## src/rtl/rsd_offset_gen.sv

```systemverilog
// Store-destination (RSD) offset stage: registers the local-variable index for stores/iinc and tracks the wide prefix.
// Optional saturating store counter is built only when RSD_STORE_CNT_EN is defined.
module rsd_offset_gen #(
   parameter int OFF_W = 16,
   parameter int CNT_W = 16
) (
   input  logic             clk,
   input  logic             reset,
   input  logic             dec_valid,
   input  logic [4:0]       offset_sel_rsd,
   input  logic [7:0]       opc_byte1,
   input  logic [7:0]       opc_byte2,
   input  logic             wide_seen,
   input  logic             iu_hold,
   input  logic             iu_flush,
   output logic             dec_accept,
   output logic             rsd_vld,
   output logic [OFF_W-1:0] rsd_offset,
   output logic             rsd_is_wide,
   output logic             rsd_wide_err,
   output logic [CNT_W-1:0] rsd_store_cnt
);

   localparam logic [0:0] ST_NORM = 1'b0;
   localparam logic [0:0] ST_WIDE = 1'b1;

   logic [0:0]       state_q, state_d;
   logic             rsd_vld_q, rsd_vld_d;
   logic [OFF_W-1:0] rsd_offset_q, rsd_offset_d;
   logic             rsd_is_wide_q, rsd_is_wide_d;
   logic             rsd_wide_err_q, rsd_wide_err_d;
   logic [15:0]      norm_val;
   logic             in_wide;

   assign dec_accept = dec_valid & ~iu_hold & ~iu_flush;
   assign in_wide    = (state_q == ST_WIDE);

   // Highest set select bit wins; an all-zero select falls through to offset 0.
   always_comb begin
      norm_val = 16'd0;
      if (offset_sel_rsd[4])      norm_val = {8'h00, opc_byte1};
      else if (offset_sel_rsd[3]) norm_val = 16'd3;
      else if (offset_sel_rsd[2]) norm_val = 16'd2;
      else if (offset_sel_rsd[1]) norm_val = 16'd1;
   end

   // Flush beats hold, hold beats capture; the error flag is a single-cycle pulse.
   always_comb begin
      state_d        = state_q;
      rsd_vld_d      = rsd_vld_q;
      rsd_offset_d   = rsd_offset_q;
      rsd_is_wide_d  = rsd_is_wide_q;
      rsd_wide_err_d = 1'b0;
      if (iu_flush) begin
         rsd_vld_d = 1'b0;
         state_d   = ST_NORM;
      end else if (iu_hold) begin
         state_d = state_q;
      end else if (!dec_valid) begin
         rsd_vld_d = 1'b0;
      end else if (wide_seen) begin
         rsd_vld_d      = 1'b0;
         state_d        = ST_WIDE;
         rsd_wide_err_d = in_wide;
      end else begin
         rsd_vld_d = 1'b1;
         state_d   = ST_NORM;
         if (in_wide && offset_sel_rsd[4]) begin
            rsd_offset_d  = OFF_W'({opc_byte1, opc_byte2});
            rsd_is_wide_d = 1'b1;
         end else begin
            rsd_offset_d   = OFF_W'(norm_val);
            rsd_is_wide_d  = 1'b0;
            rsd_wide_err_d = in_wide;
         end
      end
   end

   always_ff @(posedge clk) begin
      if (reset) begin
         state_q        <= ST_NORM;
         rsd_vld_q      <= 1'b0;
         rsd_offset_q   <= '0;
         rsd_is_wide_q  <= 1'b0;
         rsd_wide_err_q <= 1'b0;
      end else begin
         state_q        <= state_d;
         rsd_vld_q      <= rsd_vld_d;
         rsd_offset_q   <= rsd_offset_d;
         rsd_is_wide_q  <= rsd_is_wide_d;
         rsd_wide_err_q <= rsd_wide_err_d;
      end
   end

   assign rsd_vld      = rsd_vld_q;
   assign rsd_offset   = rsd_offset_q;
   assign rsd_is_wide  = rsd_is_wide_q;
   assign rsd_wide_err = rsd_wide_err_q;

`ifdef RSD_STORE_CNT_EN
   // Counts every captured store/iinc (any select other than the implicit 0 form).
   logic [CNT_W-1:0] store_cnt_q, store_cnt_d;
   logic             store_hit;

   assign store_hit = dec_accept & ~wide_seen & (|offset_sel_rsd[4:1]);

   always_comb begin
      store_cnt_d = store_cnt_q;
      if (store_hit && (store_cnt_q != {CNT_W{1'b1}}))
         store_cnt_d = store_cnt_q + CNT_W'(1);
   end

   always_ff @(posedge clk) begin
      if (reset) store_cnt_q <= '0;
      else       store_cnt_q <= store_cnt_d;
   end

   assign rsd_store_cnt = store_cnt_q;
`else
   assign rsd_store_cnt = '0;
`endif

endmodule

```

## config.mk

```make
export PLATFORM = asap7
export DESIGN_NAME = rsd_offset_gen
export DESIGN_NICKNAME = d
export VERILOG_FILES = /design/src/rtl/rsd_offset_gen.sv
export SDC_FILE = /design/constraint.sdc
export NUM_CORES = 1
export LEC_CHECK = 0
export BUFFER_PORTS_ARGS = -buffer_cell BUFx2_ASAP7_75t_R
export CORE_UTILIZATION = 53
export CORNER = WC
export CTS_BUF_LIST = BUFx8_ASAP7_75t_R
export DETAILED_ROUTE_END_ITERATION = 10
export PLACE_DENSITY = 0.88
export SETUP_SLACK_MARGIN = 15.0
export SLEW_MARGIN = 10
export SYNTH_ARGS = -nofsm -noshare
export SYNTH_HDL_FRONTEND = slang
export SYNTH_SLANG_ARGS = --single-unit
```

## constraint.sdc

```tcl
# times in ps, capacitances in fF
create_clock -name clk -period 645 [get_ports clk]
set_input_delay 64.5 -clock clk [delete_from_list [all_inputs] [get_ports clk]]
set_output_delay 64.5 -clock clk [all_outputs]
set_load 0.5 [all_outputs]
```

-- Word-level counts from Yosys, hierarchy flattened
Index checks and enable logic that the tools add are counted.
W data, S select, Z words.
- flip-flop bits (word level): 20
- word-level logic and storage cells: 27
- mux-type cells: 11
- bitwise gates (word level): 6
- reductions and logical operators: 5
- operators by type and width (kind ; count):
    $mux W16 ; 2
    $mux W1 ; 7
    $mux W2 ; 2
    $not A1 Y1 ; 4
    $reduce_and A4 Y1 ; 1
    $reduce_or A4 Y1 ; 1
    $and A1 B1 Y1 ; 2
    $reduce_and A2 Y1 ; 1
    $reduce_or A2 Y1 ; 1
    $logic_and A1 B1 Y1 ; 1

-- Longest topological paths before layout
Gate-level depths: netlist of the first run.
- depth after elaboration: 5
- depth in mapped cells: 6
- mapped depth without buffers: 4

-- Worst setup path before layout of the first run
Ideal clock, no wire load.
- path kind: reg2reg
- start: reg state_q, in the netlist in_wide
- end: reg rsd_offset_q[6], in the netlist rsd_offset[6]
- setup time: 7.9 ps
- data arrival time: 298.1 ps
- path slack: 338.9 ps
- stages on the path, launching flop included: 7
- path buffers: 2
- period minus slack after synthesis: 306.1 ps
- path through: DFFHQNx1 -> BUFx2 -> AND2x2 -> AO21x1 -> AO21x1 -> OA211x2 -> BUFx6f
- longest elaborated chain between the ends: 2
- RTL lines (item ; RTL line ; source):
    start: declaration ; 27 ; logic [0:0] state_q, state_d;
    start signal: assignment ; 87 ; state_q <= state_d;
    $logic_and A1 B1 Y1 ; 68 ; if (in_wide && offset_sel_rsd[4]) begin
    $mux W16 ; 68 ;
    end signal: assignment ; 89 ; rsd_offset_q <= rsd_offset_d;
    end: declaration ; 29 ; logic [OFF_W-1:0] rsd_offset_q, rsd_offset_d;
Every way passes these cells.
A chain may end at the register's enable or synchronous reset.

-- Final worst setup path of the first run
- start: reg state_q, in the netlist in_wide
- end: reg rsd_offset_q[3], in the netlist rsd_offset[3]
The elaborated chain is that of the path after synthesis.

==> metrics.txt, run 1 <==
Crit Path Class=flip-flop to flip-flop; peak supply drop=2.24 mV; Clock Sinks=20; Register-to-Register Path Depth=4; Reg2Reg Setup Slack=278 ps; vias in the first global route=1276; Max-cap violations=0; Worst Setup Start Kind=flip-flop; buffer depth of the longest clock path=2; Finished Cell Area=20.1 µm²; Worst-Skew Late Latency=62 ps; total CTS buffers=3; number of unique standard cell types used by synthesis=21; Worst Hold Class=primary input to flip-flop; minimum clock period=367 ps; root buffer cell=BUFx8; Avg Inst Size Synth=0.112 µm²; YS warnings=1; setup_tns=0 ps; r2r endpoint=rsd_offset[3]; CP required=704 ps; htree depth=1; outcome=finished, final reports clean; period utilisation layout=56.9%; Worst Path Buf+Inv=1; Mapped Area=17.8 µm²; vias per cell=5.63; largest net degree at the start of global routing=21; Worst Path Arrival=426 ps; share of cells above drive strength 1=44.1%; main combinational cell family by area after synthesis=buffers and inverters; leakage=261 nW; DRT antenna net count=0; Worst setup EP type=flip-flop; cts hold-fix bufs=0; Placed Cells=227; Layout Skew=1.79 ps; worst setup path endpoint=rsd_offset[3]; Worst Setup SP=in_wide; post-synthesis cell count=159; Final nets=217; drt wl/cell=1.43 µm; fmax=2730 MHz; Die Height=7.80 µm; final hold vios=0; gpl congestion=0.508; Area Growth Syn to Fin=12.8%; Top delay family on crit path=compound AO/OA/AOI/OAI gates; simple-gate area share of the yosys netlist=18.7%; post-synthesis compound-gate area fraction=21.8%; Die W=7.80 µm; Total Routing Usage GR=6.84%; Top-Level Pins=63; PortBufs=45; xor-xnor portion of the synthesized cell area=0%; hpwl dp=257 µm; Crit path depth=4; initial core utilization=54.9%; diode count=0; total chip power=0.0600 mW; core area=32.5 µm²; First-pass DRT Iterations=3; CP most frequent cell=AO21x1; DRC=0; post-synthesis sequential area ratio=32.7%; worst slew pin tran=181 ps; Die Area=60.8 µm²; adder-cell share of the synthesized area=0%; Cell Chain, Critical Path=INVx1, AO21x1, AO21x1, OA211x2; row count=21; Final Setup Violations=0; post-CTS sizing=0; PD cells=2990 nW/µm²; Post-Layout Cell Count=230; slew margin rel.=43.5%; setup bufs post-CTS=0; routed wire length=328 µm; worst reg2reg startpoint=in_wide; clock transition at the registers of the reported paths=22 ps; #FFs+latches synth=20; global-route wire length before repair=522 µm; RSZ-0062 raised after global routing=no; slowest cell on the critical path=DFFHQNx1; total gr overflow=0; dpl cell area=19.6 µm²; CP peak stage delay=123 ps; Critical Path Fanout Max=16; Slew Viols, Final=0; TritonCTS clock tree=built; 1st-iter DRT viols=28; total number of vias=1296
[where the power goes]
group,leakage [nW],switching (mW),internal (mW),total (mW)
logic,200,0.00420,0.00440,0.00879
clock network,9.90,0.00876,0.0124,0.0212
registers,51.0,0.000293,0.0297,0.0301
[routing by layer]
metal	vias up	track usage [%]	routed length, µm
M1	528	-	-
M2	638	13.7	118
M3	97	12.1	138
M4	33	4.20	44
M5	0	4.14	26
M6	0	0	0
M7	-	0	0
[state kept, by name, summed over array words and instances (netlist names)]
register and count:
rsd_wide_err 1, rsd_is_wide 1, in_wide 1, rsd_vld 1, rsd_offset 16
[worst min-delay path by stage]
| stage | start | to | slack [ps] | cells past startpoint |
|---|---|---|---|---|
| after floorplan | reset | rsd_offset[1] | 56 | 1 |
| after global placement | reset | rsd_offset[1] | 91 | 2 |
| after detailed placement | reset | rsd_offset[1] | 91 | 2 |
| after CTS | reset | rsd_offset[1] | 22 | 2 |
| after global routing | reset | rsd_offset[1] | 22 | 2 |
| final | reset | rsd_offset[1] | 22 | 2 |
[stage by stage]
step / utilization [%] / hold WS [ps] / setup WS (ps)
finish: 61.9 / 22.3 / 278
global route: 61.9 / 22.2 / 263
CTS: 61.9 / 22.1 / 277
detailed placement: 60.3 / 91.4 / 277
global placement: 60.3 / 90.8 / 276
floorplan: - / 55.8 / 339
[cell usage after synthesis]
library cell,instances,area share (%)
AO221x1,1,0.82
TIELOx1,1,0.25
NOR2x1,3,1.5
AND4x1,8,4.6
OR4x1,2,1.1
DFFHQNx1,20,33
BUFx6f,10,8.2
INVx2,2,0.65
AO21x1,17,8.3
AND2x2,15,7.4
OA21x2,8,4.6
AOI21x1,1,0.65
AND3x1,2,0.98
INVx1,28,6.9
BUFx12f,1,1.5
OAI22x1,1,0.82
AND4x2,1,0.65
OA211x2,9,5.9
OAI21x1,1,0.65
NAND2x1,5,2.5
BUFx2,23,9.4
[layout by cell type (no fill, tap or decap)]
cell type	netlist	layout
AND2x2	15	15
OA211x2	9	9
OAI21x1	1	1
TIELOx1	1	16
NOR2x1	3	3
OR4x1	2	2
INVx1	28	28
NAND2x1	5	5
AOI21x1	1	1
OAI22x1	1	1
AO221x1	1	1
BUFx8	0	3
OA21x2	8	8
DFFHQNx1	20	20
AO21x1	17	17
BUFx2	23	45
AND4x2	1	1
AND3x1	2	2
AND4x1	8	8
INVx2	2	2
[logic make-up after synthesis]
group                  count (synthesis)
AOI/OAI and AO/OA                     38
other                                  1
and+or+nand+nor                       36
DFF                                   20
buffers and inverters                 64
[area by class of cell]
type / instances / area (µm²)
flip-flops and latches: 20 / 5.83
repair buffers: 45 / 3.28
tie cells: 16 / 0.700
clock buffers: 3 / 0.525
fillers: 203 / 12.3
well taps: 42 / 1.22
inverters: 30 / 1.34
multi-input cells: 74 / 7.20
(Power assumes the default switching activity.)
==> run 2: changes to the inputs <==
--- a/config.mk
+++ b/config.mk
@@ -6,11 +6,11 @@
 export NUM_CORES = 1
 export LEC_CHECK = 0
 export BUFFER_PORTS_ARGS = -buffer_cell BUFx2_ASAP7_75t_R
-export CORE_UTILIZATION = 53
+export CORE_UTILIZATION = 45
 export CORNER = WC
 export CTS_BUF_LIST = BUFx8_ASAP7_75t_R
 export DETAILED_ROUTE_END_ITERATION = 10
-export PLACE_DENSITY = 0.88
+export PLACE_DENSITY = 0.8
 export SETUP_SLACK_MARGIN = 15.0
 export SLEW_MARGIN = 10
 export SYNTH_ARGS = -nofsm -noshare
==> constraint.sdc (replaced) <==
# times in ps, capacitances in fF
create_clock -name clk -period 330 [get_ports clk]
set_input_delay 33 -clock clk [delete_from_list [all_inputs] [get_ports clk]]
set_output_delay 33 -clock clk [all_outputs]
set_load 0.5 [all_outputs]
==> run 2 against run 1 <==
  * Flip-flop and latch count stayed put
  * Worst setup slack lost 250 ps
  * First-iteration DRC count down 61%
  * Register-to-register slack got worse by 250 ps
  * Combinational power rose by 100%
  * Count of clock-buffer cells in the layout unchanged
  * Clock skew rose by 0.53 ps
  * Total power is 100% higher
  * Design area rose by 2.8%
  * Via count fell by 1.0%
  * Clock power up 110%
  * Sequential share of layout area fell by 0.80 points
  * Critical path type unchanged
  * Critical endpoint unchanged
  * Largest cell class unchanged
  * Largest power group unchanged
==> metrics.txt, run 2 (synthesis gave the netlist of run 1 again) <==
Layout Skew=2.32 ps; PD cells=5840 nW/µm²; Worst Setup Start Kind=flip-flop; period utilisation layout=90.2%; Finished Cell Area=20.7 µm²; share of cells above drive strength 1=45.9%; vias per cell=5.35; routed length on M2=123 µm; global-route wire length before repair=554 µm; r2r endpoint=rsd_offset[3]; total CTS buffers=3; M4 wire len=40 µm; Hold Path Origin=iu_flush; peak supply drop=2.00 mV; Flop pwr share=48.4%; worst slew pin tran=148 ps; hpwl dp=266 µm; minimum clock period=298 ps; Final nets=222; Max-cap violations=0; Sw Share=23.4%; worst setup path endpoint=rsd_offset[3]; DR WL M3=138 µm; Net Switching=0.0283 mW; Die W=8.29 µm; vias in the first global route=1310; Worst Path Arrival=358 ps; Reg2Reg Setup Slack=32 ps; Die Area=68.8 µm²; Worst-Skew Late Latency=64 ps; setup_tns=0 ps; post-CTS sizing=0; dpl cell area=20.0 µm²; Final Setup Violations=0; largest net degree at the start of global routing=21; final hold vios=0; max FFs per register=16; fmax=3360 MHz; 1st-iter DRT viols=11; Clock Sinks=20; Worst Hold Path Cells=3; First-pass DRT Iterations=2; internal power=0.0922 mW; CP required=391 ps; leakage=270 nW; clock transition at the registers of the reported paths=24 ps; buffer depth of the longest clock path=2; commonest non-fill, non-tap cell in the layout=BUFx2; PortBufs=45; routed wire length=334 µm; root buffer cell=BUFx8; Total Routing Usage GR=6.42%; row count=23; htree depth=1; TritonCTS clock tree=built; DP Worst Slack=29.8 ps; final worst slack=32.4 ps; Crit Path Class=flip-flop to flip-flop; drt wl/cell=1.39 µm; DRC=0; Comb power frac=14.6%; RSZ-0062 raised after global routing=no; initial core utilization=45.8%; diode count=0; core area=38.9 µm²; gpl congestion=0.507; total gr overflow=0; Slew Viols, Final=0; DRT antenna net count=0; outcome=finished, final reports clean; Area Growth Syn to Fin=16.0%; Critical Path Fanout Max=9; Top-Level Pins=63; total number of vias=1283; Die Height=8.29 µm; slew margin rel.=53.7%; Worst Setup SP=in_wide; Worst Hold Class=primary input to flip-flop; Register-to-Register Path Depth=5; uppermost routed layer=M5; most frequent cells in the layout=49 x BUFx2, 28 x INVx1, 20 x DFFHQNx1; Worst setup EP type=flip-flop; fillers=255; Clk pwr share=37.0%; worst reg2reg startpoint=in_wide
[run 2: final cells by class]
type,instances,area [µm²],area share [%]
multi-input cells,74,7.20,34.8
clock buffers,3,0.525,2.54
flip-flops and latches,20,5.83,28.2
tie cells,16,0.700,3.39
well taps,46,1.34,6.49
repair buffers,50,3.66,17.7
clock inverters,1,0.0729,0.353
inverters,30,1.34,6.49
[run 2: power groups by stage]
stage / Sequential, mW / Combinational (mW) / Clock, mW
floorplan: 0.0604 / 0.0158 / 0
finish: 0.0585 / 0.0177 / 0.0446
global route: 0.0585 / 0.0189 / 0.0467
detailed placement: 0.0604 / 0.0175 / 0
CTS: 0.0585 / 0.0177 / 0.0451
global placement: 0.0604 / 0.0174 / 0
[run 2: metal layers]
| layer | track usage [%] | up-vias |
|---|---|---|
| M2 | 13.0 | 633 |
| M4 | 3.72 | 35 |
| M1 | - | 539 |
| M7 | 0 | - |
| M3 | 11.2 | 76 |
| M5 | 4.10 | 0 |
| M6 | 0 | 0 |
[run 2: worst max-delay path, cell delays in order (launching register included)]
cell and delay [ps]:
DFFHQNx1 87, BUFx2 54, AND2x2 40, AO21x1 33, AO21x1 29, OA211x2 52
[run 2: repair_timing]
item,CTS,global route
hold buffers,1,0
setup buffers,0,0
endpoints found under the hold margin,1,0
[run 2: worst min path at each step]
stage | slack [ps] | end
detailed placement | 59 | rsd_offset[1]
CTS | 6 | rsd_wide_err
floorplan | 24 | rsd_offset[1]
finish | 6 | rsd_wide_err
global route | 9 | rsd_wide_err
global placement | 58 | rsd_offset[1]
[run 2: per-stage QoR]
step	hold WS, ps	instances	util, %	power (mW)
floorplan	24.3	174	-	0.0762
global placement	58.1	235	51.4	0.0778
detailed placement	59.2	235	51.4	0.0779
CTS	6.44	240	53.1	0.121
global route	9.17	240	53.1	0.124
finish	6.48	240	53.1	0.121
